===== src/rtl/load_store_unit.sv =====
// load_store_unit: memory-stage load/store engine. Issues one Wishbone classic-pipelined
// transaction per RV32I load/store, stalls the pipeline until the access completes, and
// returns lane-aligned, sign/zero-extended load data.
// Optional feature: define MISALIGN_TRAP_EN to trap misaligned half/word accesses instead
// of performing them with the offending low address bits ignored.
module load_store_unit #(
    parameter int unsigned ADDR_WIDTH     = 10,
    parameter int unsigned TIMEOUT_CYCLES = 16
) (
    input  logic                  clk,
    input  logic                  rst,
    input  logic                  req_valid,
    input  logic                  req_wr,
    input  logic [2:0]            req_funct3,
    input  logic [31:0]           req_addr,
    input  logic [31:0]           req_wdata,
    output logic                  stall,
    output logic                  done,
    output logic [31:0]           load_data,
    output logic                  bus_err,
    output logic                  misalign,
    output logic                  wb_cyc,
    output logic                  wb_stb,
    output logic                  wb_wr_en,
    output logic [ADDR_WIDTH-1:0] wb_addr,
    output logic [31:0]           wb_wr_data,
    output logic [3:0]            wb_sel,
    input  logic                  wb_ack,
    input  logic                  wb_stall,
    input  logic [31:0]           wb_rd_data
);

    localparam int unsigned CntW = (TIMEOUT_CYCLES > 1) ? $clog2(TIMEOUT_CYCLES + 1) : 1;

    typedef enum logic [1:0] {StIdle, StReq, StWait} state_e;

    state_e state_q, state_d;

    logic [CntW-1:0] cnt_q, cnt_d;
    logic            wr_q, wr_d;
    logic [2:0]      funct3_q, funct3_d;
    logic [1:0]      off_q, off_d;

    logic                  cyc_d, stb_d, wr_en_d, done_d, bus_err_d, misalign_d;
    logic [ADDR_WIDTH-1:0] addr_d;
    logic [31:0]           wr_data_d, load_data_d;
    logic [3:0]            sel_d;

    logic        accept, req_legal, req_misaligned, finish_ok, timeout_hit, abort;
    logic [3:0]  req_sel;
    logic [31:0] req_lane_data, extracted;
    logic [7:0]  byte_v;
    logic [15:0] half_v;
    logic        unused_addr;

    assign unused_addr = ^req_addr[31:ADDR_WIDTH];

    assign accept = (state_q == StIdle) && req_valid && !done;
    assign stall  = (state_q != StIdle) || (req_valid && !done);

    // Decode legality, misalignment and byte lanes of the presented request.
    always_comb begin
        req_legal     = 1'b0;
        req_sel       = 4'b1111;
        req_lane_data = req_wdata;
        if (req_wr) begin
            req_legal = (req_funct3 == 3'b000) || (req_funct3 == 3'b001) ||
                        (req_funct3 == 3'b010);
            unique case (req_funct3[1:0])
                2'b00: begin
                    req_sel       = 4'b0001 << req_addr[1:0];
                    req_lane_data = {4{req_wdata[7:0]}};
                end
                2'b01: begin
                    req_sel       = req_addr[1] ? 4'b1100 : 4'b0011;
                    req_lane_data = {2{req_wdata[15:0]}};
                end
                default: begin
                    req_sel       = 4'b1111;
                    req_lane_data = req_wdata;
                end
            endcase
        end else begin
            req_legal = (req_funct3 != 3'b011) && (req_funct3 != 3'b110) &&
                        (req_funct3 != 3'b111);
        end
    end

`ifdef MISALIGN_TRAP_EN
    assign req_misaligned = ((req_funct3[1:0] == 2'b01) && req_addr[0]) ||
                            ((req_funct3[1:0] == 2'b10) && (req_addr[1:0] != 2'b00));
`else
    assign req_misaligned = 1'b0;
`endif

    // Completion and abort conditions for an outstanding bus cycle; ack wins over timeout.
    always_comb begin
        finish_ok   = ((state_q == StReq) && !wb_stall && wb_ack) ||
                      ((state_q == StWait) && wb_ack);
        timeout_hit = (TIMEOUT_CYCLES != 0) && (cnt_q == CntW'(TIMEOUT_CYCLES - 1));
        abort       = (state_q != StIdle) && !finish_ok && timeout_hit;
    end

    // Extract and extend load data from the latched lane offset and funct3.
    always_comb begin
        byte_v    = 8'(wb_rd_data >> {off_q, 3'b000});
        half_v    = off_q[1] ? wb_rd_data[31:16] : wb_rd_data[15:0];
        extracted = wb_rd_data;
        unique case (funct3_q[1:0])
            2'b00:   extracted = {{24{byte_v[7] & ~funct3_q[2]}}, byte_v};
            2'b01:   extracted = {{16{half_v[15] & ~funct3_q[2]}}, half_v};
            default: extracted = wb_rd_data;
        endcase
        if (wr_q) begin
            extracted = 32'h0;
        end
    end

    // State register.
    always_ff @(posedge clk) begin
        if (rst) begin
            state_q <= StIdle;
        end else begin
            state_q <= state_d;
        end
    end

    // Next-state logic.
    always_comb begin
        state_d = state_q;
        unique case (state_q)
            StIdle: begin
                if (accept && req_legal && !req_misaligned) begin
                    state_d = StReq;
                end
            end
            StReq: begin
                if (finish_ok || abort) begin
                    state_d = StIdle;
                end else if (!wb_stall) begin
                    state_d = StWait;
                end
            end
            StWait: begin
                if (finish_ok || abort) begin
                    state_d = StIdle;
                end
            end
            default: state_d = StIdle;
        endcase
    end

    // Next values of the registered outputs, latched request and timeout counter.
    always_comb begin
        cyc_d       = wb_cyc;
        stb_d       = wb_stb;
        wr_en_d     = wb_wr_en;
        addr_d      = wb_addr;
        wr_data_d   = wb_wr_data;
        sel_d       = wb_sel;
        done_d      = 1'b0;
        load_data_d = load_data;
        bus_err_d   = bus_err;
        misalign_d  = misalign;
        cnt_d       = cnt_q;
        wr_d        = wr_q;
        funct3_d    = funct3_q;
        off_d       = off_q;
        unique case (state_q)
            StIdle: begin
                if (accept) begin
                    cnt_d    = '0;
                    wr_d     = req_wr;
                    funct3_d = req_funct3;
                    off_d    = req_addr[1:0];
                    if (!req_legal) begin
                        done_d      = 1'b1;
                        bus_err_d   = 1'b1;
                        misalign_d  = 1'b0;
                        load_data_d = 32'h0;
                    end else if (req_misaligned) begin
                        done_d      = 1'b1;
                        bus_err_d   = 1'b0;
                        misalign_d  = 1'b1;
                        load_data_d = 32'h0;
                    end else begin
                        cyc_d     = 1'b1;
                        stb_d     = 1'b1;
                        wr_en_d   = req_wr;
                        addr_d    = {req_addr[ADDR_WIDTH-1:2], 2'b00};
                        sel_d     = req_wr ? req_sel : 4'b1111;
                        wr_data_d = req_wr ? req_lane_data : 32'h0;
                    end
                end
            end
            StReq, StWait: begin
                cnt_d = cnt_q + 1'b1;
                if (finish_ok || abort) begin
                    cyc_d       = 1'b0;
                    stb_d       = 1'b0;
                    wr_en_d     = 1'b0;
                    done_d      = 1'b1;
                    misalign_d  = 1'b0;
                    bus_err_d   = abort;
                    load_data_d = abort ? 32'h0 : extracted;
                end else if ((state_q == StReq) && !wb_stall) begin
                    // Strobe accepted; hold cyc while waiting for the ack.
                    stb_d = 1'b0;
                end
            end
            default: ;
        endcase
    end

    // Output and datapath registers.
    always_ff @(posedge clk) begin
        if (rst) begin
            wb_cyc     <= 1'b0;
            wb_stb     <= 1'b0;
            wb_wr_en   <= 1'b0;
            wb_addr    <= '0;
            wb_wr_data <= 32'h0;
            wb_sel     <= 4'b0000;
            done       <= 1'b0;
            load_data  <= 32'h0;
            bus_err    <= 1'b0;
            misalign   <= 1'b0;
            cnt_q      <= '0;
            wr_q       <= 1'b0;
            funct3_q   <= 3'b000;
            off_q      <= 2'b00;
        end else begin
            wb_cyc     <= cyc_d;
            wb_stb     <= stb_d;
            wb_wr_en   <= wr_en_d;
            wb_addr    <= addr_d;
            wb_wr_data <= wr_data_d;
            wb_sel     <= sel_d;
            done       <= done_d;
            load_data  <= load_data_d;
            bus_err    <= bus_err_d;
            misalign   <= misalign_d;
            cnt_q      <= cnt_d;
            wr_q       <= wr_d;
            funct3_q   <= funct3_d;
            off_q      <= off_d;
        end
    end

endmodule

===== config.mk =====
export PLATFORM = asap7
export DESIGN_NAME = load_store_unit
export DESIGN_NICKNAME = d
export VERILOG_FILES = /design/src/rtl/load_store_unit.sv
export SDC_FILE = /design/constraint.sdc
export NUM_CORES = 1
export LEC_CHECK = 0
export CAP_MARGIN = 20
export CELL_PAD_IN_SITES_DETAIL_PLACEMENT = 2
export CELL_PAD_IN_SITES_GLOBAL_PLACEMENT = 2
export CORE_MARGIN = 1.2
export CORE_UTILIZATION = 32
export CORNER = WC
export CTS_BUF_LIST = BUFx8_ASAP7_75t_R
export DETAILED_ROUTE_END_ITERATION = 8
export DONT_BUFFER_PORTS = 1
export GPL_ROUTABILITY_DRIVEN = 0
export HOLD_SLACK_MARGIN = 6.0
export MAX_ROUTING_LAYER = M5
export PLACE_DENSITY = 0.8
export SETUP_SLACK_MARGIN = 30.0
export SYNTH_ARGS = -nofsm -noshare
export SYNTH_HDL_FRONTEND = slang
export SYNTH_SLANG_ARGS = --single-unit

===== constraint.sdc =====
# times in ps, capacitances in fF
create_clock -name clk -period 420 [get_ports clk]
set_input_delay 21 -clock clk [delete_from_list [all_inputs] [get_ports clk]]
set_output_delay 21 -clock clk [all_outputs]
set_load 1 [all_outputs]

# Word-level counts from Yosys, hierarchy flattened

Cells that the tools add are included.

Flip-flop bits (word level): 95
Input port bits: 105
Output and inout bits: 85
Word-level logic and storage cells: 114

Add/subtract/negate cells: 1
Equality and inequality tests: 18
Shift operators: 2
Multiplexer cells: 42
Bitwise logic cells: 3
Reductions and logical operators: 33

Operator list:

| cell                                                                     | count |
|---|---|
| 32-bit 2-to-1 mux                                                        | 6 |
| 32-bit case mux with 2 select lines                                      | 3 |
| 32-bit by 5-bit right shift with 8-bit output                            | 1 |
| 1-bit 2-to-1 mux                                                         | 16 |
| 16-bit 2-to-1 mux                                                        | 1 |
| 3-bit inequality test (second input constant)                            | 4 |
| 1-bit case mux with 2 select lines                                       | 6 |
| 4-bit AND reduction                                                      | 3 |
| 1-bit logical AND                                                        | 11 |
| 5-bit case mux with 2 select lines                                       | 1 |
| 2-bit 2-to-1 mux                                                         | 4 |
| 4-bit 2-to-1 mux                                                         | 2 |
| 2-bit inequality test (second input constant)                            | 4 |
| 4-bit case mux with 2 select lines                                       | 1 |
| 2-bit by 1-bit == test with 1-bit output (second input constant)         | 3 |
| 2-bit logical NOT                                                        | 3 |
| 2-bit case mux with 3 select lines                                       | 1 |
| 3-bit AND reduction                                                      | 2 |
| 5-bit by 1-bit adder with 5-bit output (second input constant)           | 1 |
| 5-bit by 4-bit == test with 1-bit output (second input constant)         | 1 |
| 1-bit logical OR                                                         | 5 |
| 5-bit 2-to-1 mux                                                         | 1 |
| 2-bit by 1-bit inequality test with 1-bit output (second input constant) | 2 |
| 2-bit AND reduction                                                      | 2 |
| other kinds (11)                                                         | 15 |

# Depth between registers and ports, before layout

Gate-level depths: netlist (run 1).

Depth in word-level cells: 10
Gate-level depth with buffers: 8
Mapped depth without buffers: 5

# Least setup slack after synthesis (run 1)

Ideal clock, no wire load.

Path type: register -> register
Start point: reg cnt_q[0]
End point: reg load_data[15]
Library setup time: 28.6 ps
Data arrival time: 382.3 ps
Setup slack: 9.1 ps
Stages on the path, launching flop included: 7
Cell sequence: DFFHQNx1 OR5x1 BUFx6f AO31x2 OAI21x1 BUFx6f AO31x2

Longest elaborated chain between the ends: 5
Elaborated cells between the ends (all ways): 8

Ends and longest elaborated chain:

| element                                                                           | line     | source |
|---|---|---|
| start: declaration                                                                | 39       | `logic [CntW-1:0] cnt_q, cnt_d;` |
| start signal: assignment                                                          | 243      | `cnt_q <= cnt_d;` |
| 5-bit by 4-bit == test with 1-bit output *                                        | 100      | `timeout_hit = (TIMEOUT_CYCLES != 0) && (cnt_q == CntW'(TIMEOUT_CYCLES - 1));` |
| 1-bit logical AND *                                                               | 101      | `abort = (state_q != StIdle) && !finish_ok && timeout_hit;` |
| 32-bit 2-to-1 mux / 1-bit logical OR (equally long branches)                      | 205, 198 |  |
| 32-bit 2-to-1 mux / 2-bit inequality test (equally long branches)                 | --       |  |
| 32-bit case mux with 2 select lines / 4-bit AND reduction (equally long branches) | --       |  |
| end signal: assignment                                                            | 240      | `load_data <= load_data_d;` |
| end: declaration                                                                  | 19       | `output logic [31:0] load_data,` |

Every way passes the cells marked *; elsewhere a longest branch is shown, timed or not. The select of a mux whose other input is x is not followed.
A chain may end at the register's enable or synchronous reset.

# Worst setup path after layout (run 1)

Start point: reg state_q[1]
End point: reg load_data[23]

Longest elaborated chain between the ends: 10
Elaborated cells between the ends (all ways): 23

Ends and longest elaborated chain:

| element                                                                           | line     | source |
|---|---|---|
| start: declaration                                                                | 37       | `state_e state_q, state_d;` |
| start signal: assignment                                                          | 122      | `state_q <= StIdle;` |
| start signal: assignment                                                          | 124      | `state_q <= state_d;` |
| 2-bit by 1-bit == test with 1-bit output                                          | 98, 169  |  |
| 1-bit logical AND (2 in series)                                                   | 98       | `finish_ok = ((state_q == StReq) && !wb_stall && wb_ack) \|\|` |
| 1-bit logical OR                                                                  | 98       |  |
| 1-bit logical NOT                                                                 | 101      |  |
| 1-bit logical AND (2 in series)                                                   | 101      |  |
| 32-bit 2-to-1 mux / 1-bit logical OR (equally long branches)                      | 205, 198 |  |
| 32-bit 2-to-1 mux / 2-bit inequality test (equally long branches)                 | --       |  |
| 32-bit case mux with 2 select lines / 4-bit AND reduction (equally long branches) | --       |  |

Parallel ways exist; a longest one is shown, timed or not. The select of a mux whose other input is x is not followed.

==> results.py, run 1 <==
metrics = {
    "setup_path": {
        "ff2ff_setup_slack_ps": 18,
        "cp_top_family": "compound AO/OA/AOI/OAI gates",
        "cpMaxStageDelayCell": "DFFHQNx1_ASAP7_75t_R",
        "worst_r2r_endpoint": "load_data[23]$_SDFFE_PP0P_",
        "cp_max_fo": 8,
        "worstPathArrival_ps": 462,
        "timing.setup.critical_path_class": "register to register",
        "critPathBufInv": 3,
        "cp-end-kind": "register",
        "cell_chain_of_the_critical_path": "BUFx3 > INVx8 > AND3x1 > OA31x2 > BUFx6f > OA21x2 > AO21x2",
        "timing.rr.start": "state_q[1]$_SDFFE_PP0P_",
        "critPathRequiredTime_ps": 481,
        "setup.worst_path.start_class": "register",
        "cpPeakStageDelay_ps": 105,
        "reg2reg_depth": 7,
    },
    "timing": {
        "fin_skew_ps": 5.38,
        "timing.final.ws_setup_ps": 18.4,
        "maxClockFrequency_ghz": 2.49,
        "total_of_endpoints_with_negative_setup_slack_in_the_final_report": 0,
        "min_period_over_period_pct": 95.6,
        "slew_limit_fails": 0,
        "slew-limit-headroom_pct": 43.9,
        "finalCriticalPeriod_ps": 402,
        "worst_slew_pin_slew_ps": 179,
        "rsz_0062_raised_after_global_routing": "true",
        "hold_violations": 0,
    },
    "clocking": {
        "cts_buffers": 9,
        "cts.sink_count": 94,
        "root_buffer": "BUFx8_ASAP7_75t_R",
        "cts_buffer_depth": 2,
        "number_of_h_tree_branching_levels": 3,
        "clk_transition_reported_paths_ps": 30,
        "worst_skew_pair.late_latency_ps": 79,
        "cts_tree": "done",
    },
    "grt": {
        "grt_start_max_net_pins": 55,
        "vias_in_the_first_global_route": 6446,
        "grt-ovfl-total": 0,
        "global_route.usage.total_pct": 10.6,
        "grt_use_m2_pct": 16.6,
        "grt_most_used_layer": "M3",
        "use_m4_pct": 4.33,
        "wire_length_of_the_first_global_routing_pass_um": 3580,
        "grtUsagem3_pct": 16.8,
    },
    "synth": {
        "synthFlopType": "DFFHQNx1_ASAP7_75t_R",
        "syn-instance-count": 738,
        "post_synthesis_mean_instance_area_sq_um": 0.116,
        "top_area_cell_type_share_of_the_netlist_area_pct": 31.9,
        "synth_sequential_area_ratio_pct": 31.9,
        "synthArstFlopShare_pct": 0,
        "synthDistinctLibCells": 41,
        "dominant_cells_by_area_after_synthesis": "DFFHQNx1_ASAP7_75t_R (32%), OA211x2_ASAP7_75t_R (12%), AO21x1_ASAP7_75t_R (7.4%), AND2x2_ASAP7_75t_R (6.6%), BUFx2_ASAP7_75t_R (6.0%)",
        "ys_warn_count": 1,
        "netlist.top_cell.by_area": "DFFHQNx1_ASAP7_75t_R",
        "syn_area_sq_um": 86.0,
        "ys_top_cells_by_count": "INVx1_ASAP7_75t_R (115), DFFHQNx1_ASAP7_75t_R (94), OA211x2_ASAP7_75t_R (85)",
        "post_synthesis_register_bit_count": 94,
        "yosys.cell_count.top_type": "INVx1_ASAP7_75t_R",
    },
    "floorplanning": {
        "placement_rows": 60,
        "full_die_area_sq_um": 353,
        "initial_core_utilization_pct": 32.5,
        "number_of_top_level_pins": 190,
        "die_x_um": 18.8,
        "die_height_um": 18.8,
        "fp.coreArea_sq_um": 264,
    },
    "run": {
        "maxCapViolations": 0,
    },
    "route": {
        "number_of_drc_violations_after_detailed_routing_iteration_0": 189,
        "finalWirelength_um": 2490,
        "detailedRoute.firstPassIterationCount": 6,
        "antenna_left": 0,
        "wire_per_inst_um": 2.75,
        "drcViolationCount": 0,
        "route.detailed.vias_per_inst": 7.19,
        "vias": 6512,
    },
    "min_path": {
        "worst_hold_path_type": "input pin to register",
        "holdPathEnd": "load_data[21]$_SDFFE_PP0P_",
        "min_path_cells": 3,
        "min-delay-start": "rst",
    },
    "finish": {
        "stdcell_area_sq_um": 94.9,
        "fill_cells": 1606,
        "syn2layout_area_growth_pct": 10.4,
        "layout-drive-gt1-share_pct": 49.5,
        "antenna-diode-count": 0,
        "layout.nets": 886,
    },
    "status": {
        "outcome": "complete, no violations",
    },
    "power": {
        "vdd_drop_max_uv": 1650,
        "total_leakage_power_uw": 1.29,
        "power_density_nw_per_um2": 5330,
    },
    "place": {
        "portBuffers": 0,
        "dp_worst_slack_ps": -19.4,
        "post-dp-hpwl_um": 1720,
        "place_area_sq_um": 85.2,
    },
}
==> cell type report <==
class | instances | area, sq um | area share [%]
clock buffers | 10 | 1.75 | 1.84
clock inverters | 6 | 0.569 | 0.599
inverters | 119 | 5.38 | 5.67
multi-input cells | 434 | 45.8 | 48.3
flip-flops and latches | 94 | 27.4 | 28.9
well taps | 120 | 3.50 | 3.69
tie cells | 3 | 0.131 | 0.138
repair buffers | 120 | 10.3 | 10.9
==> power by group <==
| group | switching (uW) | internal, uW |
|---|---|---|
| registers | 6.24 | 224 |
| logic | 61.6 | 61.0 |
| clock network | 82.0 | 70.1 |
| total | 150 | 355 |
==> what timing repair did <==
| action | in CTS | in global routing |
|---|---|---|
| setup endpoints to repair | 46 | 76 |
| hold buffers | 60 | 2 |
| pin swaps | 1 | 7 |
| hold endpoints to repair | 66 | 5 |
| gates cloned | 0 | 4 |
| resized for setup | 9 | 19 |
| setup buffers | 6 | 12 |
==> cells by family (layout without fill, tap and decap cells) <==
logic type | count (synthesis) | in the layout | synth area share [%]
and+or+nand+nor | 169 | 171 | 17.6
DFF | 94 | 94 | 31.9
buffers and inverters | 211 | 255 | 15.3
xor gates and xnor gates | 2 | 2 | 0.373
other | 1 | 3 | 0.0509
AOI/OAI and AO/OA | 261 | 261 | 34.8
==> registers in the layout, summed over array words and instances (netlist names) <==
signal and cells:
bus_err 1, cnt_q 5, done 1, funct3_q 3, load_data 32, off_q 2
state_q 2, wb_addr 8, wb_cyc 1, wb_sel 4, wb_stb 1, wb_wr_data 32
wb_wr_en 1, wr_q 1
==> worst register-to-register path: stages (launching register included) <==
cell and delay [ps]:
DFFHQNx1_ASAP7_75t_R 105, BUFx3_ASAP7_75t_R 53, INVx8_ASAP7_75t_R 16, AND3x1_ASAP7_75t_R 39
OA31x2_ASAP7_75t_R 60, BUFx6f_ASAP7_75t_R 41, OA21x2_ASAP7_75t_R 37, AO21x2_ASAP7_75t_R 31
==> how the worst max path moves through the flow <==
| stage | cells after the start | slack, ps | start | end |
|---|---|---|---|---|
| 2_1_floorplan | 6 | 10 | cnt_q[0]$_SDFFE_PP0P_ | load_data[15]$_SDFFE_PP0P_ |
| 3_3_place_gp | 7 | -10 | state_q[1]$_SDFFE_PP0P_ | load_data[2]$_SDFFE_PP0P_ |
| 3_5_place_dp | 7 | -19 | state_q[1]$_SDFFE_PP0P_ | load_data[0]$_SDFFE_PP0P_ |
| 4_1_cts | 7 | 21 | state_q[1]$_SDFFE_PP0P_ | wb_wr_data[4]$_SDFFE_PP0P_ |
| 5_1_grt | 7 | 10 | state_q[1]$_SDFFE_PP0P_ | load_data[23]$_SDFFE_PP0P_ |
| 6_report | 7 | 18 | state_q[1]$_SDFFE_PP0P_ | load_data[23]$_SDFFE_PP0P_ |
==> cell usage in the layout (no fill, tap or decap), types with 8 or more instances in the layout <==
| cell | instances |
|---|---|
| BUFx6f_ASAP7_75t_R | 12 |
| DFFHQNx1_ASAP7_75t_R | 94 |
| OR2x2_ASAP7_75t_R | 8 |
| NOR2x1_ASAP7_75t_R | 45 |
| NAND2x1_ASAP7_75t_R | 17 |
| OA211x2_ASAP7_75t_R | 85 |
| INVx1_ASAP7_75t_R | 115 |
| AO21x1_ASAP7_75t_R | 73 |
| AO31x2_ASAP7_75t_R | 11 |
| BUFx2_ASAP7_75t_R | 96 |
| AND3x1_ASAP7_75t_R | 13 |
| AND2x2_ASAP7_75t_R | 65 |
| OAI22x1_ASAP7_75t_R | 8 |
| AO21x2_ASAP7_75t_R | 22 |
| OA21x2_ASAP7_75t_R | 37 |
| BUFx3_ASAP7_75t_R | 9 |
| BUFx8_ASAP7_75t_R | 10 |
==> metrics by stage <==
step	std cells	TNS [ps]	hold WS [ps]	util, %	power, uW
3_3_place_gp	806	-181	21.6	32.2	343
3_5_place_dp	806	-334	22.2	32.2	344
4_1_cts	888	0	6.02	35.1	502
5_1_grt	906	0	5.42	35.9	522
2_1_floorplan	740	0	31.1	-	343
6_report	906	0	7.28	35.9	506
==> per-layer routing <==
| layer | vias to the layer above | wire [um] |
|---|---|---|
| M1 | 2533 | - |
| M3 | 371 | 1220 |
| M6 | 0 | 0 |
| M2 | 3520 | 870 |
| M7 | - | 0 |
| M4 | 88 | 309 |
| M5 | 0 | 90 |
Power figures use the tool's default switching activity.
==> run 2: changes to the inputs <==
--- a/config.mk
+++ b/config.mk
@@ -8,8 +8,9 @@
 export CAP_MARGIN = 20
 export CELL_PAD_IN_SITES_DETAIL_PLACEMENT = 2
 export CELL_PAD_IN_SITES_GLOBAL_PLACEMENT = 2
+export CORE_ASPECT_RATIO = 0.7
 export CORE_MARGIN = 1.2
-export CORE_UTILIZATION = 32
+export CORE_UTILIZATION = 36
 export CORNER = WC
 export CTS_BUF_LIST = BUFx8_ASAP7_75t_R
 export DETAILED_ROUTE_END_ITERATION = 8
@@ -17,7 +18,7 @@
 export GPL_ROUTABILITY_DRIVEN = 0
 export HOLD_SLACK_MARGIN = 6.0
 export MAX_ROUTING_LAYER = M5
-export PLACE_DENSITY = 0.8
+export PLACE_DENSITY = 0.87
 export SETUP_SLACK_MARGIN = 30.0
 export SYNTH_ARGS = -nofsm -noshare
 export SYNTH_HDL_FRONTEND = slang
==> run 2 against run 1 <==
- die area down 9.4%
- via count up 6.8%
- critical endpoint is now load_data[8]$_SDFFE_PP0P_
- register-to-register slack worse by 9.7 ps
- wire length up 9.5%
==> results.py, run 2 (synthesis results as in run 1) <==
metrics = {
    "setup_path": {
        "cell_chain_of_the_critical_path": "INVx2 > OR5x1 > OA31x2 > BUFx3 > OA211x2 > AO21x2",
        "ff2ff_setup_slack_ps": 9,
        "cpMaxStageDelayCell": "OR5x1_ASAP7_75t_R",
        "worstPathArrival_ps": 490,
        "cp_max_fo": 5,
        "critPathRequiredTime_ps": 499,
        "cp_top_family": "compound AO/OA/AOI/OAI gates",
        "setup.worst_path.start_class": "register",
        "timing.setup.critical_path_class": "register to register",
        "cp-end-kind": "register",
        "critPathBufInv": 2,
        "cpPeakStageDelay_ps": 103,
    },
    "finish": {
        "final_cell_mix": "INVx1_ASAP7_75t_R (114), BUFx2_ASAP7_75t_R (95), DFFHQNx1_ASAP7_75t_R (93), OA211x2_ASAP7_75t_R (85), AO21x1_ASAP7_75t_R (72)",
        "antenna-diode-count": 0,
        "final_instance_count_excl_fillers": 886,
        "layout.nets": 892,
        "final_common_cell": "INVx1_ASAP7_75t_R",
        "syn2layout_area_growth_pct": 11.4,
        "layout-drive-gt1-share_pct": 50.0,
        "stdcell_area_sq_um": 95.8,
        "fill_cells": 1450,
        "top_regs": "load_data (32), wb_wr_data (32), wb_addr (8)",
        "seqCellArea_sq_um": 27.4,
        "multi_input_comb_area_sq_um": 45.7,
    },
    "timing": {
        "min_period_over_period_pct": 97.9,
        "finalCriticalPeriod_ps": 411,
        "total_of_endpoints_with_negative_setup_slack_in_the_final_report": 0,
        "fin_skew_ps": 6.39,
        "rsz_0062_raised_after_global_routing": "true",
        "slew-limit-headroom_pct": 42.5,
        "hold_violations": 0,
        "slew_limit_fails": 0,
        "totalNegativeSetupSlack_ps": 0,
        "maxClockFrequency_ghz": 2.43,
        "worst_slew_pin_slew_ps": 184,
    },
    "grt": {
        "vias_in_the_first_global_route": 6647,
        "wire_length_of_the_first_global_routing_pass_um": 3970,
        "global_route.usage.total_pct": 12.9,
        "grt-ovfl-total": 0,
        "grt_start_max_net_pins": 55,
    },
    "route": {
        "vias": 6952,
        "detailedRoute.firstPassIterationCount": 4,
        "m4_wirelength_um": 304,
        "sum_of_routed_wire_segments_on_m2_um": 1060,
        "finalWirelength_um": 2730,
        "route.detailed.vias_per_inst": 7.85,
        "drcViolationCount": 0,
        "wire_per_inst_um": 3.08,
        "route.m3.wl_um": 1210,
        "antenna_left": 0,
        "number_of_drc_violations_after_detailed_routing_iteration_0": 170,
    },
    "clocking": {
        "cts_buffers": 9,
        "cts.sink_count": 94,
        "cts_buffer_depth": 2,
        "number_of_h_tree_branching_levels": 3,
        "cts_tree": "done",
        "root_buffer": "BUFx8_ASAP7_75t_R",
        "clk_transition_reported_paths_ps": 32,
        "worst_skew_pair.late_latency_ps": 82,
    },
    "floorplanning": {
        "die_height_um": 15.3,
        "fp.coreArea_sq_um": 234,
        "initial_core_utilization_pct": 36.8,
        "die_x_um": 20.9,
        "placement_rows": 47,
        "number_of_top_level_pins": 190,
        "full_die_area_sq_um": 320,
    },
    "power": {
        "total_leakage_power_uw": 1.31,
        "power.total_uw": 514,
        "vdd_drop_max_uv": 1660,
        "power_density_nw_per_um2": 5360,
    },
    "place": {
        "portBuffers": 0,
        "place_area_sq_um": 84.0,
        "placedCellCount": 775,
        "post-dp-hpwl_um": 1810,
    },
    "min_path": {
        "worst_hold_path_type": "input pin to register",
    },
    "run": {
        "maxCapViolations": 0,
    },
    "status": {
        "outcome": "complete, no violations",
    },
}
-- run 2: layout make-up --
type	count	share of cell area [%]
Multi-Input combinational cell	432	47.8
Inverter	119	5.65
Clock inverter	7	1.45
Timing Repair Buffer	128	11.9
Sequential cell	94	28.6
Clock buffer	9	1.64
Tap cell	94	2.86
Tie cell	3	0.137
-- run 2: through the flow --
| step | hold slack [ps] | worst slack (ps) | utilization (%) |
|---|---|---|---|
| floorplan | 31.1 | 9.61 | - |
| global placement | 25.8 | 6.68 | 36.0 |
| detailed placement | 26.9 | -1.49 | 36.0 |
| CTS | 6.35 | 16.8 | 40.1 |
| global route | 5.20 | 0.0253 | 41.0 |
| finish | 7.96 | 8.78 | 41.0 |
-- run 2: layer usage --
layer | up-vias | track usage [%] | part of all wire (%)
M1 | 2543 | - | -
M2 | 3833 | 22.4 | 39
M3 | 459 | 18.6 | 44
M4 | 117 | 4.48 | 11
M5 | 0 | 3.28 | 5.6
M6 | 0 | - | 0
M7 | - | - | 0
-- run 2: worst register-to-register path: stages (launching register included) --
cell and delay (ps):
DFFHQNx1_ASAP7_75t_R 84, INVx2_ASAP7_75t_R 16, OR5x1_ASAP7_75t_R 103, OA31x2_ASAP7_75t_R 66, BUFx3_ASAP7_75t_R 44, OA211x2_ASAP7_75t_R 60
AO21x2_ASAP7_75t_R 38
-- run 2: timing repair --
item                                   4_1_cts  5_1_grt
pin swaps                                   11       20
setup endpoints to repair                   80       81
hold buffers                                62        7
setup buffers                               17        6
gates cloned                                 2        2
resized for setup                           19       35
endpoints found under the hold margin       62        7
-- run 2: path summary, 6_finish.rpt --
path              cells after the start                          end                        start
hold / removal                        3   load_data[29]$_SDFFE_PP0P_                          rst
setup reg to reg                      6    load_data[8]$_SDFFE_PP0P_        cnt_q[4]$_SDFFE_PP0P_
setup / recovery                      6    load_data[8]$_SDFFE_PP0P_        cnt_q[4]$_SDFFE_PP0P_
hold reg to reg                       2  wb_wr_data[25]$_SDFFE_PP0P_  wb_wr_data[25]$_SDFFE_PP0P_
-- run 2: report_power, final --
group          switching, uW  internal [uW]
Combinational           64.7           63.2
Sequential              6.21            224
Clock                   87.3           67.1
Total                    158            354
==> run 3: changes to the inputs <==
--- a/config.mk
+++ b/config.mk
@@ -8,7 +8,7 @@
 export CAP_MARGIN = 20
 export CELL_PAD_IN_SITES_DETAIL_PLACEMENT = 2
 export CELL_PAD_IN_SITES_GLOBAL_PLACEMENT = 2
-export CORE_ASPECT_RATIO = 0.7
+export CORE_ASPECT_RATIO = 1.5
 export CORE_MARGIN = 1.2
 export CORE_UTILIZATION = 36
 export CORNER = WC
==> run 3 against run 2 <==
- register-to-register slack improved by 6 ps
- final area fell by 2.4%
- critical path depth rose by 1
- first-iteration DRC count fell by 0.59%
- hold slack improved by 1.7 ps
- via count fell by 4.3%
- clock power fell by 8%
- critical path type unchanged
- largest cell class unchanged
==> results.py, run 3 (synthesis results as in run 1) <==
metrics = {
    "route": {
        "detailedRoute.firstPassIterationCount": 3,
        "route.detailed.vias_per_inst": 7.33,
        "number_of_drc_violations_after_detailed_routing_iteration_0": 169,
        "drcViolationCount": 0,
        "wire_per_inst_um": 2.93,
        "finalWirelength_um": 2660,
        "antenna_left": 0,
        "vias": 6651,
    },
    "timing": {
        "holdWs_ps": 9.63,
        "worst_slew_pin_slew_ps": 258,
        "fin_skew_ps": 4.97,
        "finalCriticalPeriod_ps": 405,
        "maxClockFrequency_ghz": 2.47,
        "hold_violations": 0,
        "slew_limit_fails": 0,
        "min_period_over_period_pct": 96.4,
        "total_of_endpoints_with_negative_setup_slack_in_the_final_report": 0,
        "slew-limit-headroom_pct": 19.4,
        "rsz_0062_raised_after_global_routing": "true",
    },
    "grt": {
        "grt-ovfl-total": 0,
        "global_route.usage.total_pct": 12.7,
        "grt_start_max_net_pins": 55,
        "wire_length_of_the_first_global_routing_pass_um": 3840,
        "vias_in_the_first_global_route": 6639,
    },
    "setup_path": {
        "timing.setup.critical_path_class": "register to register",
        "cpMaxStageDelayCell": "DFFHQNx1_ASAP7_75t_R",
        "worstPathArrival_ps": 464,
        "cp_max_fo": 20,
        "critPathRequiredTime_ps": 480,
        "cell_chain_of_the_critical_path": "BUFx3 > XOR2x2 > AND3x1 > OA31x2 > BUFx12f > OA211x2 > AO21x2",
        "setup.worst_path.start_class": "register",
        "cp-end-kind": "register",
        "ff2ff_setup_slack_ps": 15,
        "cpPeakStageDelay_ps": 89,
    },
    "finish": {
        "final_common_cell": "INVx1_ASAP7_75t_R",
        "multi_input_comb_area_sq_um": 45.4,
        "final_cell_mix": "INVx1_ASAP7_75t_R (117), DFFHQNx1_ASAP7_75t_R (94), BUFx2_ASAP7_75t_R (90), OA211x2_ASAP7_75t_R (85), AO21x1_ASAP7_75t_R (73)",
        "top_regs": "load_data (32), wb_wr_data (32), wb_addr (8)",
        "syn2layout_area_growth_pct": 8.68,
        "layout-drive-gt1-share_pct": 47.7,
        "stdcell_area_sq_um": 93.4,
        "layout.nets": 870,
        "antenna-diode-count": 0,
        "seqCellArea_sq_um": 27.4,
        "fill_cells": 1439,
    },
    "floorplanning": {
        "die_height_um": 21.3,
        "fp.coreArea_sq_um": 233,
        "initial_core_utilization_pct": 36.8,
        "full_die_area_sq_um": 320,
        "die_x_um": 15.0,
        "placement_rows": 69,
        "number_of_top_level_pins": 190,
    },
    "power": {
        "vdd_drop_max_uv": 1420,
        "total_leakage_power_uw": 1.24,
        "power_density_nw_per_um2": 5280,
    },
    "min_path": {
        "worst_hold_path_type": "input pin to register",
    },
    "clocking": {
        "cts_tree": "done",
        "cts.sink_count": 94,
        "clk_transition_reported_paths_ps": 27,
        "number_of_h_tree_branching_levels": 3,
        "worst_skew_pair.late_latency_ps": 79,
        "root_buffer": "BUFx8_ASAP7_75t_R",
        "cts_buffers": 9,
        "cts_buffer_depth": 2,
    },
    "status": {
        "outcome": "complete, no violations",
    },
    "run": {
        "maxCapViolations": 0,
    },
    "place": {
        "portBuffers": 0,
        "place_area_sq_um": 85.3,
        "post-dp-hpwl_um": 1840,
    },
}
==> run 3: final cells by class <==
type / instances / share of cell area, %
Clock buffer: 11 / 2.06
Clock inverter: 4 / 0.203
Multi-Input combinational cell: 432 / 48.6
Inverter: 119 / 5.77
Tap cell: 138 / 4.31
Tie cell: 3 / 0.140
Sequential cell: 94 / 29.3
Timing Repair Buffer: 106 / 9.55
==> run 3: where the power goes <==
group / switching, uW / total [uW] / leakage [uW] / internal (uW)
Sequential: 6.04 / 231 / 0.246 / 224
Combinational: 62.2 / 122 / 0.956 / 59.2
Clock: 69.6 / 141 / 0.0381 / 71.0
Total: 138 / 494 / 1.24 / 354
==> run 3: what timing repair did <==
action	in CTS	in global routing
pin swaps	2	4
hold buffers	59	1
resized for setup	11	4
endpoints found under the hold margin	59	1
setup buffers	3	9
endpoints found under the setup margin	48	76
==> run 3: worst max-delay path, delay by kind of cell (launching register included) <==
| family | cells | cell delay (ps) |
|---|---|---|
| xor gates and xnor gates | 1 | 51 |
| and+or+nand+nor | 1 | 38 |
| buffers and inverters | 2 | 75 |
| DFF | 1 | 89 |
| AOI/OAI and AO/OA | 3 | 126 |
==> run 3: through the flow <==
stage          setup WS [ps]  utilization, %  instances  power (uW)  setup TNS, ps
2_1_floorplan           9.61               -        740         343              0
3_3_place_gp           -1.99            36.5        820         342          -13.6
6_report                15.0            40.0        907         494              0
5_1_grt                 1.77            40.0        907         509              0
4_1_cts                 19.8            39.6        897         492              0
3_5_place_dp           -14.0            36.5        820         344           -152
==> run 3: path summary, 6_finish.rpt <==
path                                from                           to  cells after the start
max              state_q[1]$_SDFFE_PP0P_   load_data[10]$_SDFFE_PP0P_                      7
max reg2reg      state_q[1]$_SDFFE_PP0P_   load_data[10]$_SDFFE_PP0P_                      7
min                          req_addr[1]       wb_sel[3]$_SDFFE_PP0P_                      4
min reg2reg  wb_wr_data[29]$_SDFFE_PP0P_  wb_wr_data[29]$_SDFFE_PP0P_                      2
==> run 3: per-layer routing <==
layer / GRT usage (%) / vias up / routed length, um
M3: 22.0 / 427 / 1370
M2: 16.2 / 3622 / 822
M7: - / - / 0
M6: - / 0 / 0
M5: 3.50 / 0 / 129
M4: 5.79 / 104 / 329
M1: - / 2498 / -
